$ cat config.mk
export PLATFORM = asap7
export DESIGN_NAME = seq_param_alu_flat
export DESIGN_NICKNAME = d
export VERILOG_FILES = /design/src/rtl/seq_param_alu_if.sv /design/src/rtl/seq_param_alu.sv /design/src/flat_wrapper.sv
export SDC_FILE = /design/constraint.sdc
export NUM_CORES = 1
export LEC_CHECK = 0
export BUFFER_PORTS_ARGS = -buffer_cell BUFx2_ASAP7_75t_R
export CAP_MARGIN = 10
export CORE_MARGIN = 2
export CORE_UTILIZATION = 38
export CORNER = BC
export DETAILED_ROUTE_END_ITERATION = 6
export PLACE_DENSITY_LB_ADDON = 0.05
export RECOVER_POWER = 25
export SYNTH_ARGS = -nofsm -noshare
export SYNTH_HDL_FRONTEND = slang
export SYNTH_SLANG_ARGS = --single-unit
$ cat constraint.sdc
# times in ps, capacitances in fF
create_clock -name clk -period 220 [get_ports clk]
set_input_delay 11 -clock clk [delete_from_list [all_inputs] [get_ports clk]]
set_output_delay 11 -clock clk [all_outputs]
set_load 5 [all_outputs]
$ cat src/rtl/seq_param_alu_if.sv
// seq_param_alu_if: operand/result handshake bundle for seq_param_alu.
//   in_valid/in_ready : operation handshake (op, a, b qualified by in_valid)
//   out_valid/out_ready : result handshake (result, eq, gt, lt, err)
//   master modport : operand source / result consumer side
//   slave modport  : ALU side
interface seq_param_alu_if #(
  parameter int unsigned WIDTH = 8
);
  logic                 in_valid;
  logic                 in_ready;
  logic [2:0]           op;
  logic [WIDTH-1:0]     a;
  logic [WIDTH-1:0]     b;
  logic                 out_valid;
  logic                 out_ready;
  logic [2*WIDTH-1:0]   result;
  logic                 eq;
  logic                 gt;
  logic                 lt;
  logic                 err;

  modport master (
    output in_valid, op, a, b, out_ready,
    input  in_ready, out_valid, result, eq, gt, lt, err
  );

  modport slave (
    input  in_valid, op, a, b, out_ready,
    output in_ready, out_valid, result, eq, gt, lt, err
  );
endinterface

$ cat src/rtl/seq_param_alu.sv
// seq_param_alu: clocked WIDTH-bit ALU with valid/ready handshakes.
//   clk   : rising-edge clock
//   rst_n : asynchronous active-low reset
//   bus   : seq_param_alu_if slave modport
//           op 000 ADD, 001 SUB, 010 CMP, 011 AND, 100 OR, 101 XOR,
//              110 MUL (shift-add, WIDTH+1 busy cycles), 111 reserved (err=1)
//           result is zero-extended to 2*WIDTH; eq/gt/lt valid for CMP only.
module seq_param_alu #(
  parameter int unsigned WIDTH = 8
) (
  input  logic             clk,
  input  logic             rst_n,
  seq_param_alu_if.slave   bus
);
  localparam int unsigned CNT_W = $clog2(WIDTH) + 1;
  localparam logic [CNT_W-1:0] CNT_DONE = CNT_W'(WIDTH);

  typedef enum logic [1:0] {
    IDLE = 2'd0,
    BUSY = 2'd1,
    DONE = 2'd2
  } state_e;

  typedef enum logic [2:0] {
    OP_ADD = 3'b000,
    OP_SUB = 3'b001,
    OP_CMP = 3'b010,
    OP_AND = 3'b011,
    OP_OR  = 3'b100,
    OP_XOR = 3'b101,
    OP_MUL = 3'b110,
    OP_RSV = 3'b111
  } op_e;

  state_e               state_q, state_d;
  op_e                  op_in;
  logic                 in_ready_c;
  logic                 out_valid_c;
  logic                 accept;

  logic [2*WIDTH-1:0]   mcand_q;
  logic [WIDTH-1:0]     mplier_q;
  logic [2*WIDTH-1:0]   acc_q;
  logic [CNT_W-1:0]     cnt_q;

  logic [2*WIDTH-1:0]   result_q;
  logic                 eq_q, gt_q, lt_q, err_q;

  logic [2*WIDTH-1:0]   res_c;
  logic                 eq_c, gt_c, lt_c, err_c;

  assign op_in  = op_e'(bus.op);
  assign accept = bus.in_valid && in_ready_c;

  always_ff @(posedge clk or negedge rst_n) begin
    if (!rst_n) state_q <= IDLE;
    else        state_q <= state_d;
  end

  always_comb begin
    state_d     = state_q;
    in_ready_c  = 1'b0;
    out_valid_c = 1'b0;
    case (state_q)
      IDLE: begin
        in_ready_c = 1'b1;
        if (bus.in_valid) state_d = (op_in == OP_MUL) ? BUSY : DONE;
      end
      BUSY: begin
        if (cnt_q == CNT_DONE) state_d = DONE;
      end
      DONE: begin
        out_valid_c = 1'b1;
        if (bus.out_ready) begin
          in_ready_c = 1'b1;
          if (bus.in_valid) state_d = (op_in == OP_MUL) ? BUSY : DONE;
          else              state_d = IDLE;
        end
      end
      default: state_d = IDLE;
    endcase
  end

  // Single-cycle result, computed from the live inputs and registered on accept.
  always_comb begin
    res_c = '0;
    eq_c  = 1'b0;
    gt_c  = 1'b0;
    lt_c  = 1'b0;
    err_c = 1'b0;
    case (op_in)
      OP_ADD: res_c[WIDTH:0] = {1'b0, bus.a} + {1'b0, bus.b};
      // Carry out of a + ~b + 1 is the no-borrow flag (a >= b).
      OP_SUB: res_c[WIDTH:0] = {1'b0, bus.a} + {1'b0, ~bus.b} + (WIDTH+1)'(1);
      OP_CMP: begin
        eq_c = (bus.a == bus.b);
        gt_c = (bus.a >  bus.b);
        lt_c = (bus.a <  bus.b);
      end
      OP_AND: res_c[WIDTH-1:0] = bus.a & bus.b;
      OP_OR:  res_c[WIDTH-1:0] = bus.a | bus.b;
      OP_XOR: res_c[WIDTH-1:0] = bus.a ^ bus.b;
      OP_RSV: err_c = 1'b1;
      default: res_c = '0;
    endcase
  end

  always_ff @(posedge clk or negedge rst_n) begin
    if (!rst_n) begin
      mcand_q  <= '0;
      mplier_q <= '0;
      acc_q    <= '0;
      cnt_q    <= '0;
      result_q <= '0;
      eq_q     <= 1'b0;
      gt_q     <= 1'b0;
      lt_q     <= 1'b0;
      err_q    <= 1'b0;
    end else if (accept) begin
      if (op_in == OP_MUL) begin
        acc_q    <= '0;
        mcand_q  <= (2*WIDTH)'(bus.a);
        mplier_q <= bus.b;
        cnt_q    <= '0;
      end else begin
        result_q <= res_c;
        eq_q     <= eq_c;
        gt_q     <= gt_c;
        lt_q     <= lt_c;
        err_q    <= err_c;
      end
    end else if (state_q == BUSY) begin
      // WIDTH iterations, then one extra cycle to move the accumulator out.
      if (cnt_q == CNT_DONE) begin
        result_q <= acc_q;
        eq_q     <= 1'b0;
        gt_q     <= 1'b0;
        lt_q     <= 1'b0;
        err_q    <= 1'b0;
      end else begin
        if (mplier_q[0]) acc_q <= acc_q + mcand_q;
        mcand_q  <= mcand_q << 1;
        mplier_q <= mplier_q >> 1;
        cnt_q    <= cnt_q + CNT_W'(1);
      end
    end
  end

  assign bus.in_ready  = in_ready_c;
  assign bus.out_valid = out_valid_c;
  assign bus.result    = result_q;
  assign bus.eq        = eq_q;
  assign bus.gt        = gt_q;
  assign bus.lt        = lt_q;
  assign bus.err       = err_q;
endmodule
$ cat src/flat_wrapper.sv
// flat-port wrapper written by rule: the top's interface ports become plain ports
module seq_param_alu_flat 
#(
  parameter int unsigned WIDTH = 8
)
  (clk, rst_n, bus_in_valid, bus_op, bus_a, bus_b, bus_out_ready, bus_in_ready, bus_out_valid, bus_result, bus_eq, bus_gt, bus_lt, bus_err);
  seq_param_alu_if #(.WIDTH(WIDTH)) bus_i ();
  input  logic clk;
  input  logic rst_n;
  input wire logic [$bits(bus_i.in_valid)-1:0] bus_in_valid;
  input wire logic [$bits(bus_i.op)-1:0] bus_op;
  input wire logic [$bits(bus_i.a)-1:0] bus_a;
  input wire logic [$bits(bus_i.b)-1:0] bus_b;
  input wire logic [$bits(bus_i.out_ready)-1:0] bus_out_ready;
  output wire logic [$bits(bus_i.in_ready)-1:0] bus_in_ready;
  output wire logic [$bits(bus_i.out_valid)-1:0] bus_out_valid;
  output wire logic [$bits(bus_i.result)-1:0] bus_result;
  output wire logic [$bits(bus_i.eq)-1:0] bus_eq;
  output wire logic [$bits(bus_i.gt)-1:0] bus_gt;
  output wire logic [$bits(bus_i.lt)-1:0] bus_lt;
  output wire logic [$bits(bus_i.err)-1:0] bus_err;
  assign bus_i.in_valid = bus_in_valid;
  assign bus_i.op = bus_op;
  assign bus_i.a = bus_a;
  assign bus_i.b = bus_b;
  assign bus_i.out_ready = bus_out_ready;
  assign bus_in_ready = bus_i.in_ready;
  assign bus_out_valid = bus_i.out_valid;
  assign bus_result = bus_i.result;
  assign bus_eq = bus_i.eq;
  assign bus_gt = bus_i.gt;
  assign bus_lt = bus_i.lt;
  assign bus_err = bus_i.err;
  seq_param_alu #(.WIDTH(WIDTH)) u_core (.clk(clk), .rst_n(rst_n), .bus(bus_i));
endmodule
-- Word-level counts from Yosys, hierarchy flattened
Cells that the tools add are included.
- register bits after elaboration: 66
- logic and storage cells: 94
- add/sub/neg operators: 5
- $lt $le $gt $ge: 2
- equality and inequality tests: 17
- muxes and demuxes: 46
- bitwise operators: 4
- reduce and logical (&&, ||, !) cells: 10
- operators by type and width (kind ; count):
    16-bit two-way mux ; 13
    8-bit one-hot mux with 5 select lines ; 1
    8-bit two-way mux ; 4
    8-bit by 8-bit adder with 9-bit output ; 2
    16-bit adder ; 1
    1-bit two-way mux ; 16
    4-bit two-way mux ; 4
    3-bit == test (second input constant) ; 4
    2-bit two-way mux ; 5
    9-bit by 1-bit adder with 9-bit output (second input constant) ; 1
    3-bit AND reduction ; 3
    8-bit bitwise AND ; 1
    8-bit == test ; 1
    8-bit greater-than comparator ; 1
    8-bit < comparator ; 1
    2-bit != test (second input constant) ; 4
    8-bit inverter ; 1
    8-bit bitwise OR ; 1
    8-bit XOR ; 1
    3-bit by 2-bit == test with 1-bit output (second input constant) ; 2
    2-bit one-hot mux with 3 select lines ; 1
    2-bit nonzero test ; 3
    4-bit by 1-bit adder with 4-bit output (second input constant) ; 1
    4-bit == test (second input constant) ; 1
    9 further kinds ; 11

-- Logic depth before layout (Yosys ltp)
Gate-level depths: netlist (run 1).
- word-level depth: 6
- depth in mapped cells: 11

-- Least setup slack after synthesis (run 1)
OpenSTA, ideal clock, no wires.
- kind: reg-to-reg
- start: register u_core.mcand_q[1]
- end: register u_core.acc_q[12]
- setup time: 15.1 ps
- data arrival time: 231.5 ps
- path slack: -26.6 ps
- stages on the path, launching flop included: 10
- buffers on the path: 0
- period minus slack after synthesis: 246.6 ps
- path through: DFFASRHQNx1 INVx1 FAx1 MAJx2 MAJx2 OA21x2 OA211x2 OR4x1 OA21x2 OAI21x1
- cells in the longest elaborated chain, start to end: 5
- ends and longest elaborated chain (item ; RTL line ; text):
    start: declaration ; seq_param_alu.sv:41 ; logic [2*WIDTH-1:0] mcand_q;
    start signal: assignment ; seq_param_alu.sv:122 ; mcand_q <= (2*WIDTH)'(bus.a);
    start signal: assignment ; seq_param_alu.sv:142 ; mcand_q <= mcand_q << 1;
    16-bit adder ; seq_param_alu.sv:141 ; if (mplier_q[0]) acc_q <= acc_q + mcand_q;
    16-bit two-way mux ; seq_param_alu.sv:141 ;
    16-bit two-way mux ; seq_param_alu.sv:134 ; if (cnt_q == CNT_DONE) begin
    16-bit two-way mux ; seq_param_alu.sv:132 ; end else if (state_q == BUSY) begin
    16-bit two-way mux ; seq_param_alu.sv:119 ; end else if (accept) begin
    end signal: assignment ; seq_param_alu.sv:141 ;
    end: declaration ; seq_param_alu.sv:43 ; logic [2*WIDTH-1:0] acc_q;
Every way passes these cells. The select of a mux whose other input is x is not followed.
A chain may end at the register's enable or synchronous reset.

-- Worst setup path in the final report (run 1)
- start: register u_core.acc_q[0]
- end: register u_core.acc_q[12]
- cells in the longest elaborated chain, start to end: 5
- ends and longest elaborated chain (item ; RTL line):
    16-bit adder ; seq_param_alu.sv:141
    16-bit two-way mux ; seq_param_alu.sv:141
    16-bit two-way mux ; seq_param_alu.sv:134
    16-bit two-way mux ; seq_param_alu.sv:132
    16-bit two-way mux ; seq_param_alu.sv:119
Every way passes these cells. The select of a mux whose other input is x is not followed.

==> flow_results.org, run 1 <==
** Clocking
- Clock sinks :: 66
- Clock latency at the later pin of the worst-skew pair :: 47 ps
- TritonCTS built the clock tree.
- TritonCTS Buffers :: 9
- Clock input transition at the sequential cells of the worst setup and hold paths :: 16 ps
- In this run the number of H-tree levels came out at 3.
- The tree is rooted in a BUFx4.
- Worst-case clock buffer depth :: 2

** Drt
- The pre-antenna-repair detailed-routing pass consisted of 4 iterations.
- Number of nets with antenna violations after routing :: 0
- Routed via count divided by cell count :: 7.18
- Detail-routed net length per standard cell :: 2.24 um
- Total detailed-routing wirelength :: 1970 um
- The routed layout has 6,320 vias.
- DRC violation count after routing :: 0
- In this run, the number of DRC markers left after iteration 0 of detailed routing was 89.

** Power
- The clock network accounts for 13.0% of the total power.
- Power per standard cell area :: 28,900 nW/um^2
- Gate power share :: 59.3%
- In this run, flip-flops and latches consume 27.7% of the power.
- For this design the static power due to leakage is 56.1 nW.
- The internal portion of the total power is 1.67 mW.
- Maximum ir drop on the vdd rail :: 0.00769 V
- In this run switching power makes up 39.7% of total power.
- Net load switching power :: 1.10 mW

** Worst setup path
- In this run the critical register-to-register path is launched from u_core.acc_q[0].
- For flop-to-flop paths, the worst setup slack is -21 ps.
- Along the worst path, the maximum fanout reaches 3.
- Element type at the critical path end :: flip-flop
- At the worst endpoint, the required time is 253 ps.
- Arrival time at the worst endpoint :: 274 ps
- Crit start category :: flip-flop
- The critical path starts at u_core.acc_q[0].
- The worst setup path is of the flip-flop to flip-flop kind.
- Counting cells, the worst reg-to-reg path comes to 9.
- Endpoint of the worst register-to-register path :: u_core.acc_q[12]

** Synth
- Share of synthesized flip-flops with an asynchronous set or reset :: 100%
- Averaged over all synthesized cells, the footprint is 0.134 um^2.
- Sorting the synthesized cells by area gives the leading types as DFFASRHQNx1 (31%), AO21x1 (5.0%), OAI21x1 (4.7%).
- After synthesis the netlist holds a flip-flop and latch count of 66.
- The synthesized design devotes to its leading area cell type 31.4% of total area.
- Warning count from the yosys run :: 1
- The synthesized netlist occupies a cell area of 79.7 um^2.
- Distinct cell type count after synthesis :: 46
- Synthesis produced 595 cells.
- The largest total area in the synthesized netlist belongs to DFFASRHQNx1.
- Among all flip-flop cells after synthesis, the most frequent one is DFFASRHQNx1.
- Portion of the post-synthesis area used by sequential elements :: 31.4%

** GRT
- Number of global-route vias before repair :: 5,728
- For this run, the total global-route usage over all layers was measured as 6.92%.
- Largest net degree at the start of global routing :: 42
- For this run the aggregate overflow at the end of global routing stands at 0.
- The first global-routing pass estimated 3060 um of wire.

** Final layout
- The repair_antennas step left the layout with diodes totalling 0.
- Across the whole layout, storage elements account for 25.0 um^2.
- The top cell types in the final layout, fill and taps aside, are BUFx3 (88), DFFASRHQNx1 (66), TIEHIx1 (66), INVx1 (56), BUFx2 (55).
- Cells with a size suffix above 1 make up 41.2% of the layout.
- Post-layout nets :: 796
- Commonest non-fill, non-tap cell in the layout :: BUFx3
- Area added between synthesis and finish :: 20.3%
- # fillers :: 1,115
- The multi-input combinational cells in the finished layout cover a total of 47.6 um^2.

** Timing
- Final Worst Setup Slack :: -20.7 ps
- Final count of pins violating max slew :: 0
- Setup violations remaining at the end of the flow were counted as 5.
- Actual transition at the worst max-transition pin :: 141 ps
- Final cycle utilization of the critical path :: 109%
- Hold Vio Cnt, Final :: 0
- Hold timing on the final database bottoms out at a slack of 3.65 ps.
- Derived from the worst setup path, the maximum achievable clock frequency is 4160 MHz.
- Setup total negative slack on the finished layout was measured at -64.3 ps.
- Worst Skew :: 2.91 ps
- The worst pin sits at a relative slew slack of 55.9%.
- Minimum clock period :: 241 ps
- RSZ-0062 raised after global routing :: yes

** Floorplanning
- Initial standard-cell utilization of the core :: 38.6%
- Measured along the y axis, the die boundary spans 18.5 um.
- Top-Level Pins :: 45
- Placement Rows :: 53
- The region available for standard cell placement spans 206 um^2.
- Die outline area :: 342 um^2
- The floorplan step set the die width to 18.5 um.

** Run status
- The checks that failed: setup timing.
- Run status :: complete, but fails checks

** Job
- Across the run, the number of max-cap violations was 0.

** Placed design
- Routability-driven placement finished with a final weighted congestion of 0.567.
- In this run the tool buffered the top-level ports with 44 buffer cells.
- Detailed placement ended at an HPWL of 1550 um.

** Worst hold path
- End point of the most critical hold path :: u_core.mplier_q[7]
- The tightest min-delay check is of the primary input to flip-flop type.
- The worst hold path was traced through 3 stages.
- The worst hold path begins at bus_b[7].
[cell families (layout without fill, tap and decap cells)]
logic type,count (synthesis),after routing,share of synthesized area (%)
AO/OA/AOI/OAI,205,205,30.1
AND/OR/NAND/NOR,153,153,17.9
buffers and inverters,111,225,8.98
flip-flops,66,66,31.4
XOR/XNOR,40,40,8.16
adder cells (fa/ha/maj),19,19,3.40
other,1,66,0.0549
[worst max-delay path: stages, from the launching register on]
cell and delay [ps]:
DFFASRHQNx1 46, NOR2x1 14, FAx1 21, MAJx2 25, MAJx2 23, OA21x2 19, OA211x2 22, OR4x1 28
OA21x2 20, OAI21x1 8
[sequential cells by signal, indices dropped and copies added, names as in the netlist, 2 cells and up]
name	flops
u_core.state_q	2
u_core.mcand_q	16
u_core.acc_q	16
u_core.bus.result	16
u_core.cnt_q	4
u_core.mplier_q	8
[power groups by stage]
stage,Clock [mW],Combinational (mW),Sequential (mW)
finish,0.361,1.64,0.767
global route,0.380,1.71,0.779
CTS,0.365,1.64,0.768
detailed placement,0,1.62,0.779
global placement,0,1.62,0.776
floorplan,0,1.27,0.747
[cells in the mapped netlist, drive strengths merged, types with 11 or more instances]
cell / count
NAND2: 31
XOR2: 26
MAJ: 16
AO21: 46
OR2: 12
OA21: 24
OR3: 31
BUF: 51
AO32: 11
AND2: 19
INV: 60
AO221: 11
AOI21: 20
NOR2: 15
XNOR2: 14
OAI21: 32
OA211: 29
AND3: 24
DFFASRHQN: 66
[metrics by stage]
step	instances	utilization [%]	setup WS (ps)	total power, mW	instance area, um^2
after floorplan	660	-	-23.4	2.01	82.6
after global placement	854	45.2	-14.5	2.39	93.2
after detailed placement	854	45.2	-18.5	2.40	93.2
after CTS	878	46.4	-20.5	2.77	95.7
after global routing	880	46.5	-28.6	2.87	95.9
final	880	46.5	-20.7	2.77	95.9
[routing by layer]
metal | GRT usage (%) | vias to the layer above | wire length [um]
M1 | - | 2364 | -
M2 | 17.3 | 3610 | 858
M3 | 13.1 | 310 | 912
M4 | 1.66 | 36 | 149
M5 | 1.57 | 0 | 49
M6 | 0 | 0 | 0
M7 | 0 | - | 0
[worst max path at each step]
stage	end	cells after the start	slack, ps
6_report	u_core.acc_q[12]	9	-21
5_1_grt	u_core.acc_q[12]	9	-29
4_1_cts	u_core.acc_q[12]	9	-21
3_3_place_gp	u_core.acc_q[12]	9	-14
3_5_place_dp	u_core.acc_q[12]	9	-19
2_1_floorplan	u_core.acc_q[12]	9	-23
[cell type report]
cell class,instances,share of cell area (%)
multi-input cells,417,49.6
flip-flops and latches,66,26.1
repair buffers,150,13.3
well taps,106,3.22
tie cells,66,3.01
inverters,60,2.80
clock buffers,14,1.82
clock inverters,1,0.0760
[what timing repair did]
item                                    CTS  global route
endpoints found under the hold margin    30             1
endpoints found under the setup margin   19             9
pin swaps                                 2             8
resized for setup                         1             2
setup buffers                             1             1
hold buffers                              8             1
Note: power is estimated with default switching activity, not from simulation.
==> run 2, diff against run 1 <==
GPL_TIMING_DRIVEN = 0   (was default)
HOLD_SLACK_MARGIN = 12.0   (was default)
==> run 2 against run 1 <==
  * The run still ends with setup timing unresolved
  * Count of clock-buffer cells in the layout decreased by 2
  * Utilization decreased by 1.0 points
  * Fmax decreased by 1.8%
  * Via count decreased by 1.0%
  * Critical path depth unchanged
  * Final area decreased by 2.2%
  * Non-clock buffer count decreased by 19
  * Critical endpoint unchanged
  * Largest power group unchanged
==> flow_results.org, run 2 (synthesis results as in run 1) <==
** Run status
- The run finished, with violations left.
- Violations in the final reports :: setup timing

** Timing
- Final number of setup-violating endpoints :: 6 (+1)
- The slew at the pin closest to its max-slew limit was 255 ps (+114 ps).
- Rel. slew slack :: 20.2% (-36 points)
- Hold Vio Cnt, Final :: 0 (unchanged)
- Final cycle utilization of the critical path :: 111% (+2.0 points)
- Minimum clock period :: 245 ps (+4.41 ps)
- Final count of pins violating max slew :: 0 (unchanged)
- The setup slack after layout came to -25.1 ps (-4.41 ps).
- Maximum operating frequency :: 4080 MHz (-1.8%)
- RSZ-0062 raised after global routing :: yes
- Worst Skew :: 2.96 ps (+0.0548 ps)

** Clocking
- The CTS buffer count was 9 (unchanged).
- Root buffer selected by CTS :: BUFx4
- The H-tree depth was 3 (unchanged).
- Clock sinks :: 66 (unchanged)
- Clock latency at the later pin of the worst-skew pair :: 47 ps (about the same)
- The post-CTS clock slew at the launch and capture registers of the worst setup and hold paths was 18 ps (about the same).
- Worst-case clock buffer depth :: 2 (unchanged)
- TritonCTS built the clock tree.

** Worst setup path
- The worst setup path is of the flip-flop to flip-flop kind.
- STA classifies the critical path endpoint as a flip-flop.
- The maximum fanout encountered on the critical timing path was 3 (unchanged).
- Data required time of the worst path :: 253 ps (about the same)
- Crit start category :: flip-flop
- Arrival time at the worst endpoint :: 278 ps (+5 ps)

** Final layout
- Commonest non-fill, non-tap cell in the layout :: BUFx2
- The antenna cell count is 0 (unchanged).
- Area added between synthesis and finish :: 17.7%
- The area of all placed cells without fillers was 93.8 um^2 (-2.2%).
- Post-layout nets :: 777 (-2.4%)
- The layout cell share with drive strength beyond 1 is 39.8% (-1.4 points).
- Commonest non-fill, non-tap cells in the layout :: BUFx2 (84), DFFASRHQNx1 (66), TIEHIx1 (66), INVx1 (56), AO21x1 (46)

** Floorplanning
- Initial standard-cell utilization of the core :: 38.6% (unchanged)
- The floorplan die width was 18.5 um (unchanged).
- The die extent in y was 18.5 um (unchanged).
- Placement Rows :: 53 (unchanged)
- The area of the die came to 342 um^2 (unchanged).
- The area of the core region is 206 um^2 (unchanged).
- Top-Level Pins :: 45 (unchanged)

** Power
- Maximum ir drop on the vdd rail :: 0.00705 V (-8.3%)
- The leakage component of the power came to 53.0 nW (-5.7%).
- Power per standard cell area :: 28,100 nW/um^2 (-2.6%)

** Job
- Number of maximum-capacitance constraint violations :: 0 (unchanged)

** Drt
- The average detailed-routed wire length per instance was 2.26 um (+1.1%).
- The number of remaining DRC errors is 0 (unchanged).
- Total vias in the final route :: 6,255 (-1.0%)
- Pre-Repair DR Iteration Count :: 4 (unchanged)
- The via density per instance came to 7.26 (+1.0%).
- The wire length after detailed routing is 1950 um (-1.0%).
- Routed length on M2 :: 874 um (+1.9%)
- Number of nets with antenna violations after routing :: 0 (unchanged)
- M4 Wirelength :: 134 um (-10%)
- Sum of M3 wire segment lengths after detailed routing :: 895 um (-1.9%)
- Drt initial violations :: 148 (+66%)

** Placed design
- The number of port buffers is 32 (-27%).
- HPWL after DPL :: 1500 um (-3.4%)
- The post-place setup slack was -36.4 ps (-17.9 ps).
- Last weighted congestion value of the routability-driven placer :: 0.561 (-0.99%)
- The instance area at placement was 88.0 um^2 (-5.6%).

** GRT
- Largest net degree at the start of global routing :: 67 (+60%)
- Number of global-route vias before repair :: 5,561 (-2.9%)
- GRT Overall Usage :: 6.76% (-0.16 points)
- The global-route wire length before repair was 3000 um (-2.0%).
- The global route total overflow is 0 (unchanged).

** Worst hold path
- Worst hold path type :: primary input to flip-flop
[run 2: cell types whose count changed in the layout (fill, tap and decap cells not counted), sizes merged]
cell / previous run / this run
INV: 61 / 64
BUF: 164 / 143
[run 2: worst max-delay path: stages (launching register included)]
cell and delay, ps:
DFFASRHQNx1 46, NOR2x1 13, FAx1 21, MAJx2 26
MAJx2 24, OA21x2 19, OA211x2 23, OR4x1 29
OA21x2 21, OAI21x1 8
[run 2: metal layers]
layer / vias up / GRT usage [%] / part of all wire, %
M7: - / 0 / 0
M6: 0 / 0 / 0
M5: 0 / 1.56 / 2.3
M4: 40 / 1.37 / 6.9
M3: 284 / 12.6 / 46
M2: 3600 / 17.5 / 45
M1: 2331 / - / -
[run 2: area by class of cell]
type	instances	area [um^2]
Tap cell	106	3.09
Inverter	60	2.68
Fill cell	1101	112
Clock inverter	4	0.306
Multi-Input combinational cell	417	47.6
Timing Repair Buffer	80	6.12
Sequential cell	66	25.0
Clock buffer	12	1.34
Buffer	51	4.74
Tie cell	66	2.89
[run 2: power breakdown]
| part | switching (mW) | internal [mW] | leakage [nW] |
|---|---|---|---|
| sequential | 0.137 | 0.610 | 7.32 |
| clock | 0.174 | 0.154 | 1.24 |
| combinational | 0.778 | 0.788 | 44.4 |
| total | 1.09 | 1.55 | 53.0 |
[run 2: worst paths after layout]
| check | from | depth (start not counted) | slack (ps) | endpoint |
|---|---|---|---|---|
| worst min register to register | u_core.bus.result[15] | 1 | 38 | u_core.bus.result[15] |
| worst max register to register | u_core.acc_q[0] | 9 | -25 | u_core.acc_q[12] |
| worst min-delay path | bus_b[7] | 5 | 14 | u_core.bus.result[8] |
| min in group asynchronous | rst_n | 3 | 17 | u_core.acc_q[10] |
| worst max-delay path | u_core.acc_q[0] | 9 | -25 | u_core.acc_q[12] |
| max in group asynchronous | rst_n | 3 | 136 | u_core.mplier_q[6] |
[run 2: repair_timing]
item	CTS	global route
pin swaps	9	12
hold buffers	26	2
setup buffers	11	10
resized for setup	8	6
setup endpoints to repair	24	30
hold endpoints to repair	21	3
[run 2: metrics by stage]
step           hold WS (ps)  utilization [%]  total power [mW]  cells  TNS [ps]
2_1_floorplan         -5.90                -              2.01    660     -45.2
6_report               13.8             45.5              2.64    862     -83.4
4_1_cts                12.1             45.0              2.60    851     -76.4
5_1_grt                13.1             45.5              2.74    862      -126
3_5_place_dp           36.1             42.7              2.21    798      -348
3_3_place_gp           35.7             42.7              2.19    798      -332
==> run 3, diff against run 2 <==
CELL_PAD_IN_SITES_DETAIL_PLACEMENT = 1   (was default)
CELL_PAD_IN_SITES_GLOBAL_PLACEMENT = 1   (was default)
==> run 3 against run 2 <==
  * The run still ends with setup timing unresolved
  * Clock skew is 0.68 ps higher
  * Utilization is 0.078 points lower
  * Critical path depth stayed put
  * Wire length is 3.5% higher
  * Count of clock-buffer cells in the layout is 1 higher
  * Global-route usage is 0.37 points higher
==> flow_results.org, run 3 (synthesis results as in run 1) <==
** Run status
- The flow ran to the end, but the final reports show violations.
- Violations in the final reports :: setup timing

** Power
- Clock group share of total power :: 13.5% (+1.1 points)
- Relative contribution of sequential cells to total power :: 28.1% (-0.2 points)
- The power per unit of standard cell area was 28,500 nW/um^2 (+1.2%).
- The combinational share of power was 58.4% (-0.9 points).
- Net load switching power :: 1.08 mW (-1.3%)
- Maximum ir drop on the vdd rail :: 0.00653 V (-7.4%)
- Static leakage :: 53.0 nW (about the same)
- Net switching fraction of the power :: 40.3% (-0.92 points)
- The cell internal power dissipation was 1.59 mW (+2.6%).

** Final layout
- The count of nets after finishing is 773 (-0.51%).
- Leaving out fill and tap cells, the most frequent cell in the layout is BUFx2.
- In the layout the commonest cells are BUFx2 (82), DFFASRHQNx1 (66), TIEHIx1 (66), INVx1 (56), AO21x1 (46).
- Sequential Area :: 25.0 um^2 (unchanged)
- Relative to the synthesized area, the layout overhead comes to 17.5%.
- The antenna cell count came to 0 (unchanged).
- # fillers :: 1,400 (+27%)
- The layout cell share with drive strength beyond 1 came to 39.3% (-0.48 points).
- Multi-input gate area in the final layout :: 47.7 um^2 (about the same)

** Timing
- The setup slack after layout came to -24.1 ps (+0.992 ps).
- Actual transition at the worst max-transition pin :: 242 ps (-13.4 ps)
- Setup repair after global routing could not meet its margin everywhere.
- Rel. slew slack :: 24.4% (+4.2 points)
- Setup TNS :: -75.0 ps (+8.31 ps)
- Maximum operating frequency :: 4100 MHz (+0.41%)
- The worst hold slack was 13.7 ps (-0.178 ps).
- Minimum clock period :: 244 ps (-0.992 ps)
- The count of final hold-check violations was 0 (unchanged).
- The portion of the clock cycle consumed by the worst path in the final layout is 111% (-0.45 points).
- The worst clock skew on the final layout was 3.64 ps (+0.682 ps).
- The count of endpoints failing setup in the final report is 6 (unchanged).
- Final count of pins violating max slew :: 0 (unchanged)

** Worst setup path
- Startpoint-to-endpoint class of the critical path :: flip-flop to flip-flop
- The maximum fanout encountered on the critical timing path is 3 (unchanged).
- STA classifies the critical path endpoint as a flip-flop.
- Arrival time at the worst endpoint :: 277 ps (-2 ps)
- STA classifies the critical path startpoint as a flip-flop.
- The required time at the endpoint of the critical path was 253 ps (about the same).

** Clocking
- Clock latency at the later pin of the worst-skew pair :: 47 ps (about the same)
- The number of clock sinks is 66 (unchanged).
- TritonCTS Buffers :: 9 (unchanged)
- Root buffer selected by CTS :: BUFx4
- The maximum count of clock buffers along a single path was 2 (unchanged).
- The H-tree depth came to 3 (unchanged).
- The post-CTS clock slew at the launch and capture registers of the worst setup and hold paths was 17 ps (about the same).
- TritonCTS built the clock tree.

** GRT
- GRT Overall Usage :: 7.14% (+0.37 points)
- The global route total overflow was 0 (unchanged).
- The number of global-route vias before repair was 5,863 (+5.4%).
- Global-route wire length before repair :: 3160 um (+5.3%)
- Largest net degree at the start of global routing :: 67 (unchanged)

** Floorplanning
- Die H :: 18.5 um (unchanged)
- Initial standard-cell utilization of the core :: 38.6% (unchanged)
- Core region area :: 206 um^2 (unchanged)
- The row count is 53 (unchanged).
- Width of the die :: 18.5 um (unchanged)
- Die outline area :: 342 um^2 (unchanged)
- The I/O pin count was 45 (unchanged).

** Drt
- Drt initial violations :: 163 (+10%)
- DRC violation count after routing :: 0 (unchanged)
- Routed via count divided by cell count :: 7.20 (-0.73%)
- The average detailed-routed wire length per instance came to 2.36 um (+4.2%).
- The remaining antenna violation count after routing came to 0 (unchanged).
- Total detailed-routing wirelength :: 2020 um (+3.5%)
- The total number of vias is 6,166 (-1.4%).
- Pre-Repair DR Iteration Count :: 4 (unchanged)

** Worst hold path
- Worst hold path type :: primary input to flip-flop

** Placed design
- HPWL after DPL :: 1570 um (+4.9%)
- Total of buffers placed on input and output ports :: 32 (unchanged)
- The routability congestion estimate is 0.567 (+0.94%).

** Job
- The max capacitance violation total is 0 (unchanged).
## run 3: cell count changes in the layout (fill, tap and decap cells not counted), sizes merged
cell	before	now
BUF	143	140
INV	64	61
## run 3: per-layer routing
| layer | track usage (%) | share of wire (%) | wire (um) | vias to the layer above |
|---|---|---|---|---|
| M1 | - | - | - | 2320 |
| M2 | 17.9 | 45 | 909 | 3552 |
| M3 | 13.8 | 46 | 936 | 258 |
| M4 | 1.45 | 6.3 | 127 | 36 |
| M5 | 1.42 | 2.1 | 43 | 0 |
| M6 | 0 | 0 | 0 | 0 |
| M7 | 0 | 0 | 0 | - |
## run 3: path summary, 6_finish.rpt
check / startpoint / to / slack (ps) / depth (start not counted)
min: bus_op[1] / u_core.bus.gt / 14 / 4
min reg2reg: u_core.bus.result[10] / u_core.bus.result[10] / 38 / 1
max: u_core.acc_q[1] / u_core.acc_q[12] / -24 / 9
max in group asynchronous: rst_n / u_core.mplier_q[5] / 150 / 2
min in group asynchronous: rst_n / u_core.bus.result[13] / 14 / 2
max reg2reg: u_core.acc_q[1] / u_core.acc_q[12] / -24 / 9
## run 3: cell type report
type	count	share of cell area [%]
repair buffers	76	6.20
clock buffers	13	1.85
flip-flops and latches	66	26.7
plain buffers	51	5.01
clock inverters	1	0.0778
multi-input cells	417	50.9
well taps	106	3.30
inverters	60	2.86
tie cells	66	3.08
## run 3: repair_timing
action                                  CTS  global route
setup buffers                            12             7
pin swaps                                10            12
hold buffers                             26             0
gates resized for setup                   7             5
endpoints found under the setup margin   26            23
hold endpoints to repair                 21             0
## run 3: power by group through the flow
stage	sequential, mW	clock, mW	combinational [mW]
final	0.749	0.361	1.56
after global routing	0.759	0.384	1.62
after CTS	0.752	0.368	1.51
after detailed placement	0.771	0	1.44
after global placement	0.767	0	1.43
after floorplan	0.747	0	1.27
## run 3: worst max-delay path, stage by stage, from the launching register on
cell,delay (ps)
DFFASRHQNx1,48
INVx2,12
FAx1,20
MAJx2,25
MAJx2,23
OA21x2,19
OA211x2,23
OR4x1,29
OA21x2,21
OAI21x1,8
## run 3: through the flow
step                area (um^2)  setup WS [ps]  util [%]  cells  total power [mW]
floorplan                  82.6          -23.4         -    660              2.01
global placement           88.0          -35.6      42.7    798              2.20
detailed placement         88.0          -36.6      42.7    798              2.21
CTS                        93.0          -23.5      45.1    850              2.63
global route               93.7          -29.0      45.4    856              2.77
finish                     93.7          -24.1      45.4    856              2.67
